--- src/rtl/instruction_fetch_unit_pkg.sv ---
// Shared constants for the instruction fetch unit: field layout of the
// iiiidddddd instruction word, special opcodes, the bubble word and the
// run/halt state encoding.
package instruction_fetch_unit_pkg;

  localparam int IW    = 10;         // instruction width
  localparam int AW    = 6;          // program memory address width
  localparam int PCW   = 8;          // width of the jump target from the control unit
  localparam int CW    = 16;         // retired-instruction counter width
  localparam int DEPTH = 1 << AW;    // program memory depth

  // Opcode field position inside the instruction word
  localparam int OPC_MSB = IW - 1;
  localparam int OPC_LSB = IW - 4;

  localparam logic [3:0] OPC_JMP  = 4'b1001;
  localparam logic [3:0] OPC_HALT = 4'b1111;

  // No-op word the decoder sees whenever the unit is not running
  localparam logic [IW-1:0] BUBBLE = 10'b1111_000000;

  // Run/halt state encoding
  localparam logic [1:0] ST_IDLE = 2'd0;
  localparam logic [1:0] ST_RUN  = 2'd1;
  localparam logic [1:0] ST_HALT = 2'd2;

  // A word only stops the machine when it was really fetched (not a bubble)
  function automatic logic is_halt_word(input logic [IW-1:0] word, input logic valid);
    return valid && (word[OPC_MSB:OPC_LSB] == OPC_HALT);
  endfunction

  // Saturating increment for the retired counter
  function automatic logic [CW-1:0] sat_inc(input logic [CW-1:0] value);
    logic [CW-1:0] result;
    if (value == {CW{1'b1}}) begin
      result = value;
    end else begin
      result = value + {{(CW-1){1'b0}}, 1'b1};
    end
    return result;
  endfunction

endpackage

--- src/rtl/instruction_fetch_unit_program_memory.sv ---
// Program store for the fetch unit: DEPTH x IW words, written synchronously
// by the program loader, read combinationally by the fetch logic. Contents
// are deliberately not reset so a program survives a core reset.
module instruction_fetch_unit_program_memory
  import instruction_fetch_unit_pkg::*;
#(
  parameter int P_IW = IW,
  parameter int P_AW = AW
) (
  input  logic            clk_i,
  input  logic            we_i,
  input  logic [P_AW-1:0] waddr_i,
  input  logic [P_IW-1:0] wdata_i,
  input  logic [P_AW-1:0] raddr_i,
  output logic [P_IW-1:0] rdata_o
);

  logic [P_IW-1:0] mem_q [1 << P_AW];

  // Synchronous write port
  always_ff @(posedge clk_i) begin
    if (we_i) begin
      mem_q[waddr_i] <= wdata_i;
    end
  end

  // Asynchronous read port
  always_comb begin
    rdata_o = mem_q[raddr_i];
  end

endmodule

--- src/rtl/instruction_fetch_unit.sv ---
// Instruction fetch unit: holds the program memory, the program counter and
// the IDLE/RUN/HALT state machine, and presents one registered instruction
// word per cycle to the control unit. Outside RUN a bubble (no-op) is shown.
module instruction_fetch_unit
  import instruction_fetch_unit_pkg::*;
(
  input  logic           clk,
  input  logic           reset,
  input  logic           prog_we,
  input  logic [AW-1:0]  prog_addr,
  input  logic [IW-1:0]  prog_data,
  input  logic           start,
  input  logic           halt_req,
  input  logic           load_PC,
  input  logic [PCW-1:0] pc_value,
  output logic [IW-1:0]  instruction,
  output logic           instr_valid,
  output logic [AW-1:0]  pc,
  output logic           running,
  output logic           halted,
  output logic [CW-1:0]  retired
);

  logic [1:0]    state_q,   state_d;
  logic [AW-1:0] pc_q,      pc_d;
  logic [IW-1:0] instr_q,   instr_d;
  logic          valid_q,   valid_d;
  logic          running_q, running_d;
  logic          halted_q,  halted_d;
  logic [CW-1:0] retired_q, retired_d;

  logic          mem_we_s;
  logic [AW-1:0] rd_addr_s;
  logic [IW-1:0] rd_data_s;
  logic [AW-1:0] next_pc_s;
  logic          halt_word_s;

  // Only the low address bits of the jump target select a word
  logic unused_pc_value_s;
  assign unused_pc_value_s = ^pc_value[PCW-1:AW];

  instruction_fetch_unit_program_memory #(
    .P_IW (IW),
    .P_AW (AW)
  ) u_program_memory (
    .clk_i   (clk),
    .we_i    (mem_we_s),
    .waddr_i (prog_addr),
    .wdata_i (prog_data),
    .raddr_i (rd_addr_s),
    .rdata_o (rd_data_s)
  );

  // Next fetch address: jump target or sequential (wraps at DEPTH); start reads word 0
  always_comb begin
    if (load_PC) begin
      next_pc_s = pc_value[AW-1:0];
    end else begin
      next_pc_s = pc_q + {{(AW-1){1'b0}}, 1'b1};
    end
    if (state_q == ST_RUN) begin
      rd_addr_s = next_pc_s;
    end else begin
      rd_addr_s = {AW{1'b0}};
    end
  end

  // State machine, PC, instruction register and retired counter next-state
  always_comb begin
    state_d     = state_q;
    pc_d        = pc_q;
    instr_d     = instr_q;
    valid_d     = valid_q;
    retired_d   = retired_q;
    mem_we_s    = 1'b0;
    halt_word_s = is_halt_word(instr_q, valid_q);

    case (state_q)
      ST_IDLE, ST_HALT: begin
        if (start) begin
          // Start beats a simultaneous program write
          state_d = ST_RUN;
          pc_d    = {AW{1'b0}};
          instr_d = rd_data_s;
          valid_d = 1'b1;
        end else begin
          mem_we_s = prog_we;
          instr_d  = BUBBLE;
          valid_d  = 1'b0;
        end
      end
      ST_RUN: begin
        if (halt_word_s || halt_req) begin
          // halt_req wins over load_PC; pc holds on the halting word
          state_d = ST_HALT;
          instr_d = BUBBLE;
          valid_d = 1'b0;
          if (valid_q && !halt_word_s) begin
            retired_d = sat_inc(retired_q);
          end else begin
            retired_d = retired_q;
          end
        end else begin
          pc_d    = next_pc_s;
          instr_d = rd_data_s;
          valid_d = 1'b1;
          if (valid_q) begin
            retired_d = sat_inc(retired_q);
          end else begin
            retired_d = retired_q;
          end
        end
      end
      default: begin
        state_d = ST_IDLE;
        pc_d    = {AW{1'b0}};
        instr_d = BUBBLE;
        valid_d = 1'b0;
      end
    endcase

    running_d = (state_d == ST_RUN);
    halted_d  = (state_d == ST_HALT);
  end

  // State registers; memory is outside this reset domain on purpose
  always_ff @(posedge clk or posedge reset) begin
    if (reset) begin
      state_q   <= ST_IDLE;
      pc_q      <= {AW{1'b0}};
      instr_q   <= BUBBLE;
      valid_q   <= 1'b0;
      running_q <= 1'b0;
      halted_q  <= 1'b0;
      retired_q <= {CW{1'b0}};
    end else begin
      state_q   <= state_d;
      pc_q      <= pc_d;
      instr_q   <= instr_d;
      valid_q   <= valid_d;
      running_q <= running_d;
      halted_q  <= halted_d;
      retired_q <= retired_d;
    end
  end

  assign instruction = instr_q;
  assign instr_valid = valid_q;
  assign pc          = pc_q;
  assign running     = running_q;
  assign halted      = halted_q;
  assign retired     = retired_q;

endmodule
--- config.mk ---
export PLATFORM = asap7
export DESIGN_NAME = instruction_fetch_unit
export DESIGN_NICKNAME = d
export VERILOG_FILES = /design/src/rtl/instruction_fetch_unit_pkg.sv /design/src/rtl/instruction_fetch_unit_program_memory.sv /design/src/rtl/instruction_fetch_unit.sv
export SDC_FILE = /design/constraint.sdc
export NUM_CORES = 1
export LEC_CHECK = 0
export BUFFER_PORTS_ARGS = -buffer_cell BUFx2_ASAP7_75t_R
export CAP_MARGIN = 0
export CORE_MARGIN = 1
export CORE_UTILIZATION = 57
export CORNER = BC
export DETAILED_ROUTE_END_ITERATION = 8
export HOLD_SLACK_MARGIN = 6.0
export PLACE_DENSITY = 0.79
export SKIP_CTS_REPAIR_TIMING = 1
export SLEW_MARGIN = 20
export SYNTH_ARGS = -nofsm -noshare
export SYNTH_HDL_FRONTEND = slang
export SYNTH_SLANG_ARGS = --single-unit
--- constraint.sdc ---
# times in ps, capacitances in fF
create_clock -name clk -period 277 [get_ports clk]
set_clock_uncertainty 15 [all_clocks]
set_input_delay 41.55 -clock clk [delete_from_list [all_inputs] [get_ports clk]]
set_output_delay 41.55 -clock clk [all_outputs]
set_load 0.5 [all_outputs]
# After elaboration in Yosys (flattened, before gate mapping)
# Memory sizes are Yosys's and may differ from the RTL's.
# Index checks and enable logic that the tools add are counted.
# Widths: inputs -> output; s select.
op_classes:
  addsub: 2
  multipliers: 0
  div: 0
  n_lt_le_gt_ge: 0
  eq_ne: 9
  n_shift: 0
  n_mux: 22
  bitwise_logic: 0
  reduce_logical: 9
op_table:
  columns: ["operator", "n"]
  rows:
  - ["$mux 16", 4]
  - ["$mux 6", 4]
  - ["$mux 10", 2]
  - ["$pmux 10 s2", 1]
  - ["$add 16x1->16 const B", 1]
  - ["$eq 16x16->1 const B", 1]
  - ["$pmux 6 s2", 1]
  - ["$add 6x1->6 const B", 1]
  - ["$mux 1", 6]
  - ["$eq 2x1->1 const B", 2]
  - ["$eq 2x2->1 const B", 2]
  - ["$eq 4x4->1 const B", 1]
  - ["$mux 2", 2]
  - ["$ne 2x2->1 const B", 2]
  - ["$pmux 2 s2", 1]
  - ["$reduce_and 3->1", 1]
  - ["$logic_and 1x1->1", 2]
  - ["$logic_not 2->1", 1]
  - ["$ne 2x1->1 const B", 1]
  - ["$pmux 1 s2", 1]
  - ["$reduce_and 2->1", 1]
  - ["$reduce_bool 2->1", 1]
  - ["$reduce_or 2->1", 1]
  - ["$logic_not 1->1", 1]
  - ["$logic_or 1x1->1", 1]
totals:
  ff_bits: 37
  latch_bits: 0
  ram_bits: 640
  romBits: 0
  out_inout_bits: 35
  n_memories: 1
memory_table:
  columns: ["name", "depth", "width", "rd", "rd_clocked_by_memory_dff", "wr", "line_no", "rtl"]
  rows:
  - ["u_program_memory.mem_q", 64, 10, 1, 0, 1, "instruction_fetch_unit_program_memory.sv:18", "logic [P_IW-1:0] mem_q [1 << P_AW];"]

# Depth between registers and ports, before layout
# Gate-level depths: netlist of the first run.
depth:
  depth_word: 6
  depth_mapped: 13
  depth_no_buf: 8

# By module
# A second synthesis of the first run with hierarchy kept.
unflattened:
  hier_cells: 3638
  area_unflattened_um2: 460.305
modules_own_cells:
  columns: ["module", "n_inst", "cells_per_inst", "area_per_inst_um2"]
  rows:
  - ["instruction_fetch_unit_program_memory", 1, 3449, 433.070]
  - ["instruction_fetch_unit", 1, 189, 27.235]

# Least setup slack after synthesis of the first run
# No wires, ideal clock.
synth_timing:
  path_kind: "register to register"
  startpoint: "register retired_q[1] (netlist: retired[1])"
  endpoint: "register retired_q[9] (netlist: retired[9])"
  setup_time_ps: 14.7
  t_arrival_ps: 257.7
  setup_slack_ps: -10.3
  stages_incl_launch_ff: 9
  n_path_buf: 1
  period_less_slack_ps: 287.3
  cell_sequence: "DFFASRHQNx1 -> OR3x1 -> OR4x1 -> OR3x1 -> OR5x1 -> OAI21x1 -> BUFx2 -> OR3x1 -> XNOR2x2"
synth_via:
  elab_chain_cells: 4
synth_lines:
  columns: ["element", "line_no", "rtl"]
  rows:
  - ["from (decl)", "instruction_fetch_unit.sv:30", "logic [CW-1:0] retired_q, retired_d;"]
  - ["from (signal assigned)", "instruction_fetch_unit.sv:135", "retired_q <= {CW{1'b0}};"]
  - ["from (signal assigned)", "instruction_fetch_unit.sv:143", "retired_q <= retired_d;"]
  - ["$add 16x1->16 or $eq 16x16->1 (tied branches)", "instruction_fetch_unit_pkg.sv:38, instruction_fetch_unit_pkg.sv:35", null]
  - ["$mux 16 *", "instruction_fetch_unit_pkg.sv:35", "if (value == {CW{1'b1}}) begin"]
  - ["$mux 16 (on tied branches)", "instruction_fetch_unit.sv:107, instruction_fetch_unit.sv:98", null]
  - ["$mux 16 *", "instruction_fetch_unit.sv:93", "if (halt_word_s || halt_req) begin"]
# Every way passes the cells marked *; elsewhere a longest branch is shown, timed or not. The select of a mux whose other input is x is not followed.
# A chain may end at the register's enable or synchronous reset.

# Final worst setup path of the first run
layout_timing:
  startpoint: "register pc_q[1] (netlist: pc[1])"
  endpoint: "register instr_q[9] (netlist: instruction[9])"
layout_via:
  elab_chain_cells: 6
layout_lines:
  columns: ["element", "line_no", "rtl"]
  rows:
  - ["from (decl)", "instruction_fetch_unit.sv:25", "logic [AW-1:0] pc_q, pc_d;"]
  - ["from (signal assigned)", "instruction_fetch_unit.sv:130", "pc_q <= {AW{1'b0}};"]
  - ["from (signal assigned)", "instruction_fetch_unit.sv:138", "pc_q <= pc_d;"]
  - ["$add 6x1->6 *", "instruction_fetch_unit.sv:59", "next_pc_s = pc_q + {{(AW-1){1'b0}}, 1'b1};"]
  - ["$mux 6 *", "instruction_fetch_unit.sv:56", "if (load_PC) begin"]
  - ["$mux 6 *", "instruction_fetch_unit.sv:61", "if (state_q == ST_RUN) begin"]
  - ["$mem_v2 64x10 *", null, null]
  - ["$mux 10 (on tied branches)", "instruction_fetch_unit.sv:93, instruction_fetch_unit.sv:80", null]
  - ["$pmux 10 s2 *", "instruction_fetch_unit.sv:78", "case (state_q)"]
  - ["net instr_d[9]", "instruction_fetch_unit.sv:26", "logic [IW-1:0] instr_q, instr_d;"]
  - ["to (signal assigned)", "instruction_fetch_unit.sv:139", "instr_q <= instr_d;"]
  - ["to (decl)", "instruction_fetch_unit.sv:26", null]
# Mark *: on every way through the listed nets, which the timed path passes. The rest lies on a longest branch.

==> metrics.yaml, run 1 <==
vias: 33600
worst-r2r-cell-count: 11
clk_latency_ps: 73
synth.largest_area_cell: "DFFHQNx1"
setup_violations: 10
syn_inst: 3485
cp-start-kind: "flop"
synth_compound_area_share_pct: 25.9
initial_core_util_pct: 57.3
r2r_end: "instruction[9]$_DFF_PP1_"
r2r-start: "pc[1]$_DFFE_PP0P_"
setup_ws_ps: -40.5
max_cap_viol_count: 0
syn_area_um2: 454
maxSlewViolCount: 0
outcome: "complete, but fails checks"
path_max_fanout: 10
clkSlewWorstSetupHoldPaths_ps: 18
io-pin-count: 65
antenna_left: 0
powerDensity_nw_per_um2: 26100
criticalPathCategory: "reg2reg"
synth_top_area_share_pct: 41.1
drt-m2-wl_um: 3860
max_slew_margin_pct: 58.3
drt-total-wl_um: 11200
violations: "negative setup slack"
core-area_um2: 792
hold_path.startpoint: "prog_addr[5]"
wl_m4_um: 1710
cts.sinks: 674
diodes: 0
async_flop_share_pct: 5.04
syn2layout_area_growth_pct: 8.57
synth-adder-area-share_pct: 0
grt_pass1_wl_um: 16500
dp_hpwl_um: 7790
synth_comb_area_leader: "compound AO/OA/AOI/OAI gates"
synth-simple-area-share_pct: 23.1
final_nets: 3635
cts_buffer_depth: 3
avgSynthCellArea_um2: 0.130
place_congestion: 0.643
track_usage_pct: 14.0
cp.required_ps: 319
worst_pin_slew_ps: 134
yosys.cell_count.top_type: "AO21x1"
numCtsBuffers: 35
chipHeight_um: 30.2
hold_path.class: "in2reg"
grt_max_degree: 38
hold_viol: 0
p_leak_nw: 322
crit_path_start: "pc[1]$_DFFE_PP0P_"
synth_xor_area_share_pct: 0.463
tns_ps: -371
pre_cts_ws_ps: -45.8
grt_pass1_vias: 29200
power_mw: 12.9
via_per_inst: 8.63
r2r_slack_ps: -40
min_to: "u_program_memory.mem_q[61][8]$_DFFE_PP_"
ys_ff_latch: 674
drt_iter0_markers: 1001
cts_root_buffer: "BUFx8"
drc: 0
dieArea_um2: 913
ys_warn_count: 1
synth_commonest_cells: "AO21x1, NOR2x1, DFFHQNx1"
fin_crit_sh_pct: 115
max_freq_mhz: 3150
cts_tree: "built"
port_buffers: 62
synthTopCellsByArea: "DFFHQNx1, AO21x1, NOR2x1, AND3x1, BUFx2"
period_needed_ps: 317
ys.flop_type: "DFFHQNx1"
m3_length_um: 5410
dr.pass1.iters: 6
worst-endpoint-arrival_ps: 360
seq_area_frac_synth_pct: 44.0
crit_path_end_kind: "flop"
ys_types: 42
htreeDepth: 2
gr-total-overflow: 0
rows: 104
rsz0062_at_grt: "yes"
vdd_drop_max_mv: 8.89
fp.dieW_um: 30.2
hold_depth: 4
drive_gt1_share_pct: 22.0
wl_per_cell_um: 2.87
## layout make-up
| type | instances | area, um^2 |
|---|---|---|
| Clock inverter | 5 | 0.744 |
| Tap cell | 261 | 7.61 |
| Timing Repair Buffer | 408 | 40.9 |
| Clock buffer | 58 | 14.8 |
| Tie cell | 34 | 1.49 |
| Fill cell | 3741 | 299 |
| Sequential cell | 674 | 200 |
| Multi-Input combinational cell | 2396 | 225 |
| Inverter | 56 | 2.49 |
## per-layer routing
metal	up-vias	share of wire, %	global-route usage [%]
M1	12200	-	-
M2	18300	35	34.3
M3	2888	48	28.7
M4	173	15	3.50
M5	2	1.6	1.62
M6	0	0.027	0
M7	-	0	0
## state kept, by name, summed over array words and instances (netlist names)
register / flops
pc: 6
halted: 1
retired: 16
u_program_memory.mem_q: 640
instruction: 10
state_q: 1
## per-stage QoR
step | hold WS, ps | util, % | std cells | area, um^2
2_1_floorplan | 23.0 | - | 3518 | 456
3_3_place_gp | 24.4 | 59.7 | 3791 | 473
3_5_place_dp | 25.7 | 59.7 | 3791 | 473
4_1_cts | -32.9 | 61.7 | 3854 | 488
5_1_grt | 6.64 | 62.3 | 3892 | 493
6_report | 8.99 | 62.3 | 3892 | 493
## cell usage in the layout, fill, tap and decap left out, drive strengths merged
cell	netlist	final
TIEHI	1	34
XOR2	1	1
OA33	7	7
OA221	8	8
AND4	15	15
AOI221	3	3
OR3	21	21
OA222	10	10
AND5	3	3
OA21	72	72
CKINVDC	0	1
NAND3	5	5
DFFASRHQN	34	34
INV	56	60
AO22	16	16
OA22	4	4
DFFHQN	640	640
AO211	1	1
OR5	5	5
AOI21	6	6
AND2	82	82
AO21	898	898
NAND2	34	34
AO221	37	37
OAI22	2	2
OR2	21	21
AND3	298	298
OA31	2	2
AO32	4	4
OAI21	16	16
OA211	102	102
BUF	358	466
AOI211	15	15
XNOR2	12	12
NOR2	649	649
OR4	46	46
NOR3	1	1
## kinds of logic (layout without fill, tap and decap cells)
group | after synthesis | count (layout)
compound gates | 1203 | 1203
xor+xnor | 13 | 13
buf+inv | 414 | 527
flops | 674 | 674
other cells | 1 | 34
simple gates | 1180 | 1180
## where the power goes
part,internal (mW),switching [mW]
registers,4.74,0.471
clock network,1.50,1.31
logic,2.47,2.37
total,8.71,4.15
## worst max-delay path, stage by stage (launching register included)
cell,delay [ps]
DFFASRHQNx1,50
XOR2x1,22
OR2x6,23
NAND2x2,9
BUFx3,19
BUFx3,22
BUFx3,21
AO21x1,17
OA221x2,26
AO21x1,19
OR4x1,34
NAND3x1,17
## worst max path at each step
stage          depth (start not counted)                        to
3_3_place_gp                          12  instruction[9]$_DFF_PP1_
6_report                              11  instruction[9]$_DFF_PP1_
4_1_cts                                8  instruction[9]$_DFF_PP1_
3_5_place_dp                          12  instruction[6]$_DFF_PP1_
2_1_floorplan                         11  instruction[6]$_DFF_PP1_
5_1_grt                               11  instruction[9]$_DFF_PP1_
Power figures use the tool's default switching activity.
==> run 2, diff against run 1 <==
--- a/config.mk
+++ b/config.mk
@@ -8,13 +8,15 @@
 export BUFFER_PORTS_ARGS = -buffer_cell BUFx2_ASAP7_75t_R
 export CAP_MARGIN = 0
 export CORE_MARGIN = 1
-export CORE_UTILIZATION = 57
+export CORE_UTILIZATION = 63
 export CORNER = BC
 export DETAILED_ROUTE_END_ITERATION = 8
 export HOLD_SLACK_MARGIN = 6.0
-export PLACE_DENSITY = 0.79
+export PLACE_DENSITY = 0.82
 export SKIP_CTS_REPAIR_TIMING = 1
 export SLEW_MARGIN = 20
 export SYNTH_ARGS = -nofsm -noshare
 export SYNTH_HDL_FRONTEND = slang
+export SYNTH_HIERARCHICAL = 1
+export SYNTH_MINIMUM_KEEP_SIZE = 0
 export SYNTH_SLANG_ARGS = --single-unit
==> constraint.sdc (replaced) <==
# times in ps, capacitances in fF
create_clock -name clk -period 320 [get_ports clk]
set_clock_uncertainty 15 [all_clocks]
set_input_delay 48 -clock clk [delete_from_list [all_inputs] [get_ports clk]]
set_output_delay 48 -clock clk [all_outputs]
set_load 0.5 [all_outputs]
==> run 2 against run 1 <==
The run still ends with negative setup slack unresolved. Via count is 3.6% lower. Final cell count is 0.92% higher. Worst hold slack better by 1.3 ps. Critical endpoint unchanged.
==> metrics.yaml, run 2 <==
outcome: "complete, but fails checks"  # unchanged
violations: "negative setup slack"  # unchanged
cts_buffer_depth: 3  # unchanged
regMostFlops: "u_program_memory/mem_q"  # was u_program_memory.mem_q
core-area_um2: 722  # was 792 um^2
rows: 99  # was 104
instances_no_fill: 3928  # was 3892
powerDensity_nw_per_um2: 19900  # was 26100 nW/um^2
async_flop_share_pct: 5.04  # unchanged
track_usage_pct: 14.2  # was 14.0%
ys.flop_type: "DFFHQNx1"  # unchanged
top_layer_used: "M7"  # was M6
cp-start-kind: "flop"  # unchanged
place_congestion: 0.628  # was 0.643
max_freq_mhz: 2810  # was 3150 MHz
dr.pass1.iters: 4  # was 6
synthTopCellsByArea: "DFFHQNx1, AO21x1, NAND2x1, OA211x2, NOR2x1"  # was DFFHQNx1, AO21x1, NOR2x1, AND3x1, BUFx2
path_max_fanout: 15  # was 10
synth_commonest_cells: "DFFHQNx1, AO21x1, NAND2x1"  # was AO21x1, NOR2x1, DFFHQNx1
clkSlewWorstSetupHoldPaths_ps: 17  # was 18 ps
htreeDepth: 2  # unchanged
drt-total-wl_um: 10200  # was 11200 um
dp_hpwl_um: 6950  # was 7790 um
port_buffers: 62  # unchanged
layout_commonest_cell: "DFFHQNx1"  # was AO21x1
setup_violations: 10  # unchanged
final_cell_mix: "DFFHQNx1, AO21x1, NAND2x1"  # was AO21x1, NOR2x1, DFFHQNx1
rsz0062_at_grt: "yes"  # unchanged
clk_latency_ps: 74  # was 73 ps
fin_crit_sh_pct: 111  # was 115%
antenna_left: 0  # unchanged
ys_warn_count: 33  # was 1
cts.sinks: 674  # unchanged
dieArea_um2: 843  # was 913 um^2
cts_root_buffer: "BUFx8"  # unchanged
chipHeight_um: 29.0  # was 30.2 um
yosys.cell_count.top_type: "DFFHQNx1"  # was AO21x1
gr-total-overflow: 0  # unchanged
max_slew_margin_pct: 52.6  # was 58.3%
io-pin-count: 65  # unchanged
seq_area_frac_synth_pct: 43.3  # was 44.0%
vdd_drop_max_mv: 12.0  # was 8.89 mV
grt_pass1_wl_um: 15300  # was 16500 um
m3_length_um: 5000  # was 5410 um
worst-endpoint-arrival_ps: 406  # was 360 ps
syn_area_um2: 460  # was 454 um^2
cts_tree: "built"  # unchanged
maxSlewViolCount: 0  # unchanged
drt-m2-wl_um: 3580  # was 3860 um
ys_ff_latch: 674  # unchanged
setup_ws_ps: -35.6  # was -40.5 ps
criticalPathCategory: "reg2reg"  # unchanged
hold_path.class: "in2reg"  # unchanged
largest_reg_flops: 640  # unchanged
placed_area_um2: 468  # was 473 um^2
grt_max_degree: 65  # was 38
synth.largest_area_cell: "DFFHQNx1"  # unchanged
vias: 32400  # was 33600
drc: 0  # unchanged
wl_m4_um: 1410  # was 1710 um
via_per_inst: 8.24  # was 8.63
max_cap_viol_count: 0  # unchanged
p_leak_nw: 327  # was 322 nW
drive_gt1_share_pct: 26.5  # was 22.0%
numCtsBuffers: 36  # was 35
ys_types: 47  # was 42
grt_pass1_vias: 28500  # was 29200
initial_core_util_pct: 63.8  # was 57.3%
fillerInstances: 3459  # was 3741
cp.required_ps: 371  # was 319 ps
hold_viol: 0  # unchanged
period_needed_ps: 356  # was 317 ps
dp.cells: 3843  # was 3791
fp.dieW_um: 29.0  # was 30.2 um
crit_path_end_kind: "flop"  # unchanged
fin_area_um2: 485  # was 493 um^2
syn2layout_area_growth_pct: 5.40  # was 8.57%
wl_per_cell_um: 2.60  # was 2.87 um
diodes: 0  # unchanged
final_nets: 3689  # was 3635
drt_iter0_markers: 958  # was 1001
syn_inst: 3638  # was 3485
worst_pin_slew_ps: 152  # was 134 ps
worst_hold_slack_ps: 10.3  # was 8.99 ps
synth_top_area_share_pct: 40.5  # was 41.1%
avgSynthCellArea_um2: 0.127  # was 0.130 um^2
## run 2: changes by cell type after synthesis, moves of 16 or more
cell / delta
OA21x2: +149
BUFx2: -34
OR5x1: +40
INVx1: +278
AND3x1: -154
AO221x1: -33
NAND2x1: +472
AO21x1: -377
AND2x2: -21
AO22x1: -16
NOR2x1: -311
OA211x2: +179
OR4x1: -19
## run 2: worst paths after layout
check | depth (start not counted) | startpoint | endpoint | slack [ps]
worst max-delay path | 12 | pc[0]$_DFFE_PP0P_ | instruction[9]$_DFF_PP1_ | -36
worst min-delay path | 3 | prog_data[3] | u_program_memory/mem_q[59][3]$_DFFE_PP_ | 10
worst max register to register | 12 | pc[0]$_DFFE_PP0P_ | instruction[9]$_DFF_PP1_ | -36
worst min register to register | 1 | u_program_memory/mem_q[41][5]$_DFFE_PP_ | u_program_memory/mem_q[41][5]$_DFFE_PP_ | 21
max in group asynchronous | 4 | reset | retired[1]$_DFFE_PP0P_ | 212
min in group asynchronous | 3 | reset | instruction[2]$_DFF_PP0_ | 11
## run 2: critical path, stage by stage (launching register included)
cell,delay [ps]
DFFASRHQNx1,47
BUFx3,19
XNOR2x2,26
NAND2x1,7
OA211x2,30
BUFx3,19
NOR2x2,14
BUFx6f,20
OA211x2,31
OR5x1,38
AO33x2,37
AO31x2,18
OR2x2,16
## run 2: final cells by class
| class | instances | area (um^2) | area share, % |
|---|---|---|---|
| multi-input cells | 2293 | 220 | 45.3 |
| inverters | 338 | 14.9 | 3.08 |
| well taps | 248 | 7.23 | 1.49 |
| tie cells | 34 | 1.49 | 0.307 |
| clock inverters | 4 | 0.365 | 0.0751 |
| repair buffers | 282 | 27.7 | 5.70 |
| flip-flops and latches | 674 | 200 | 41.1 |
| clock buffers | 55 | 14.1 | 2.92 |
## run 2: power breakdown
| group | internal (mW) | switching, mW |
|---|---|---|
| clock | 1.23 | 1.10 |
| combinational | 1.62 | 1.54 |
| sequential | 3.86 | 0.309 |
## run 2: cell families after synthesis
group / share of synthesized area [%]
flops: 43.3
compound gates: 24.0
other cells: 0.00950
buf+inv: 8.95
xor+xnor: 0.500
simple gates: 23.2
## run 2: per-layer routing
layer / GRT usage, % / vias to the layer above
M2: 34.3 / 17500
M4: 3.19 / 196
M3: 29.2 / 2542
M6: 0.0148 / 2
M5: 2.47 / 6
M1: - / 12100
M7: 0.0400 / -
## run 2: stage by stage
stage / total power, mW / setup TNS, ps / setup WS, ps / util [%]
final: 9.66 / -324 / -35.6 / 67.2
after global routing: 9.86 / -374 / -42.9 / 67.2
after global placement: 7.29 / -252 / -31.2 / 64.8
after CTS: 9.57 / -305 / -34.4 / 66.8
after floorplan: 6.75 / 0 / 0.135 / -
after detailed placement: 7.33 / -240 / -27.7 / 64.8
==> run 3, diff against run 2 <==
--- a/config.mk
+++ b/config.mk
@@ -5,12 +5,12 @@
 export SDC_FILE = /design/constraint.sdc
 export NUM_CORES = 1
 export LEC_CHECK = 0
-export BUFFER_PORTS_ARGS = -buffer_cell BUFx2_ASAP7_75t_R
 export CAP_MARGIN = 0
 export CORE_MARGIN = 1
-export CORE_UTILIZATION = 63
+export CORE_UTILIZATION = 64
 export CORNER = BC
 export DETAILED_ROUTE_END_ITERATION = 8
+export DONT_BUFFER_PORTS = 1
 export HOLD_SLACK_MARGIN = 6.0
 export PLACE_DENSITY = 0.82
 export SKIP_CTS_REPAIR_TIMING = 1
==> run 3 against run 2 <==
The run still ends with negative setup slack unresolved. Power shrank 0.37%. Combinational power shrank 1%. Final area fell by 1.0%. Flip-flop and latch count unchanged. First-iteration DRC count is 12% lower. Worst hold slack worse by 4.2 ps. Clock power barely moved. Register-to-register slack lost 2 ps. Wire length up 2.4%. Sequential share of layout area is 0.42 points higher. Die area is 1.5% lower. Non-clock buffer count fell by 65. Critical endpoint is now instruction[8]$_DFF_PP1_. Largest power group unchanged. Highest routed layer unchanged.
==> metrics.yaml, run 3 (synthesized netlist as in run 2, its figures left out) <==
outcome: "complete, but fails checks"  # unchanged
violations: "negative setup slack"  # unchanged
cts_tree: "built"  # unchanged
syn2layout_area_growth_pct: 4.35  # was 5.40%
cts_buffer_depth: 3  # unchanged
cp-start-kind: "flop"  # unchanged
rows: 99  # unchanged
max_freq_mhz: 2790  # was 2810 MHz
setup_violations: 10  # unchanged
crit_path_start: "pc[0]$_DFFE_PP0P_"  # unchanged
critPathMaxStageDelay_ps: 53  # was 47 ps
hold_depth: 4  # was 3
r2r_end: "instruction[8]$_DFF_PP1_"  # was instruction[9]$_DFF_PP1_
cp.required_ps: 371  # about the same
chipHeight_um: 28.8  # was 29.0 um
r2r_slack_ps: -38  # was -36 ps
r2r-start: "pc[0]$_DFFE_PP0P_"  # unchanged
diodes: 0  # unchanged
clkSlewWorstSetupHoldPaths_ps: 22  # was 17 ps
path_max_fanout: 15  # unchanged
hold_path.class: "in2reg"  # unchanged
grt_pass1_wl_um: 15300  # about the same
fp.dieW_um: 28.8  # was 29.0 um
dieArea_um2: 830  # was 843 um^2
io-pin-count: 65  # unchanged
cp_cell_sequence: "OR3x1 -> AND3x1 -> AOI21x1 -> NOR2x1 -> BUFx6f -> AND2x4 -> BUFx6f -> BUFx6f -> OA211x2 -> OR5x1 -> AO33x2 -> AO31x2 -> OR2x2"  # was BUFx3 -> XNOR2x2 -> NAND2x1 -> OA211x2 -> BUFx3 -> NOR2x2 -> BUFx6f -> OA211x2 -> OR5x1 -> AO33x2 -> AO31x2 -> OR2x2
critPathMostFrequentCell: "BUFx6f"
worst-r2r-cell-count: 13  # was 12
dp.cells: 3746  # was 3843
vias: 32300  # was 32400
htreeDepth: 2  # unchanged
dp_hpwl_um: 6740  # was 6950 um
worst_pin_slew_ps: 265  # was 152 ps
hold_path.startpoint: "prog_addr[4]"  # was prog_data[3]
power_mw: 9.63  # was 9.66 mW
antenna_left: 0  # unchanged
rsz0062_at_grt: "yes"  # unchanged
grt_max_degree: 65  # unchanged
layout_commonest_cell: "DFFHQNx1"  # unchanged
track_usage_pct: 14.2  # about the same
hold_viol: 0  # unchanged
m3_length_um: 5060  # was 5000 um
crit_path_end_kind: "flop"  # unchanged
drt_iter0_markers: 842  # was 958
final_nets: 3624  # was 3689
maxSlewViolCount: 0  # unchanged
powerDensity_nw_per_um2: 20000  # was 19900 nW/um^2
period_needed_ps: 358  # was 356 ps
largest_reg_flops: 640  # unchanged
drt-m2-wl_um: 3520  # was 3580 um
port_buffers: 0  # was 62
fin_crit_sh_pct: 112  # was 111%
max_cap_viol_count: 0  # unchanged
drive_gt1_share_pct: 25.2  # was 26.5%
initial_core_util_pct: 64.3  # was 63.8%
core-area_um2: 716  # was 722 um^2
setup_ws_ps: -37.9  # was -35.6 ps
drc: 0  # unchanged
worst_hold_slack_ps: 6.11  # was 10.3 ps
drt-total-wl_um: 10500  # was 10200 um
crit_path_top_delay_cell: "DFFASRHQNx1"  # unchanged
clk_latency_ps: 73  # was 74 ps
cts_root_buffer: "BUFx8"  # unchanged
criticalPathCategory: "reg2reg"  # unchanged
via_per_inst: 8.35  # was 8.24
wl_per_cell_um: 2.71  # was 2.60 um
cts.sinks: 674  # unchanged
instances_no_fill: 3867  # was 3928
min_to: "u_program_memory/mem_q[18][4]$_DFFE_PP_"  # was u_program_memory/mem_q[59][3]$_DFFE_PP_
wl_m4_um: 1650  # was 1410 um
vdd_drop_max_mv: 12.3  # was 12.0 mV
pre_cts_ws_ps: -30.1  # was -27.7 ps
dr.pass1.iters: 5  # was 4
grt_pass1_vias: 28300  # was 28500
regMostFlops: "u_program_memory/mem_q"  # unchanged
place_congestion: 0.605  # was 0.628
max_slew_margin_pct: 17.2  # was 52.6%
worst-endpoint-arrival_ps: 409  # was 406 ps
final_cell_mix: "DFFHQNx1, AO21x1, NAND2x1"  # unchanged
numCtsBuffers: 35  # was 36
gr-total-overflow: 0  # unchanged
p_leak_nw: 324  # was 327 nW
top_layer_used: "M7"  # unchanged
utilization_pct: 67.1  # was 67.2%
-- run 3: layout make-up --
| class | count | area [um^2] |
|---|---|---|
| well taps | 248 | 7.23 |
| flip-flops and latches | 674 | 200 |
| repair buffers | 217 | 22.6 |
| inverters | 338 | 14.9 |
| fillers | 3358 | 236 |
| clock inverters | 6 | 0.612 |
| clock buffers | 56 | 14.0 |
| multi-input cells | 2294 | 220 |
| tie cells | 34 | 1.49 |
-- run 3: how the worst max path moves through the flow --
stage	endpoint	slack, ps	cells past startpoint
after detailed placement	instruction[9]$_DFF_PP1_	-30	12
after global routing	instruction[1]$_DFF_PP0_	-41	13
after CTS	instruction[9]$_DFF_PP1_	-39	12
final	instruction[8]$_DFF_PP1_	-38	13
after global placement	instruction[9]$_DFF_PP1_	-30	12
after floorplan	instruction[4]$_DFF_PP0_	0.1	14
-- run 3: layer usage --
metal | global-route usage (%) | vias up
M2 | 33.9 | 17400
M4 | 3.86 | 195
M3 | 29.2 | 2640
M5 | 2.34 | 10
M7 | 0.0471 | -
M6 | 0.0595 | 2
M1 | - | 12000
-- run 3: where the power goes --
group          switching [mW]  internal, mW  total, mW  leakage, nW
registers               0.319          3.86       4.18         92.2
logic                    1.53          1.58       3.11          218
clock network            1.12          1.22       2.33         14.1
total                    2.96          6.66       9.63          324
-- run 3: critical path, delay by kind of cell (launching register included) --
kind                   cells  cell delay (ps)
AOI/OAI and AO/OA          4               93
buffers and inverters      3               48
DFF                        1               53
and+or+nand+nor            6              131
-- run 3: stage by stage --
stage / setup TNS [ps] / instance area (um^2)
2_1_floorplan: 0 / 462
3_3_place_gp: -235 / 460
3_5_place_dp: -241 / 460
4_1_cts: -316 / 475
5_1_grt: -366 / 480
6_report: -327 / 480
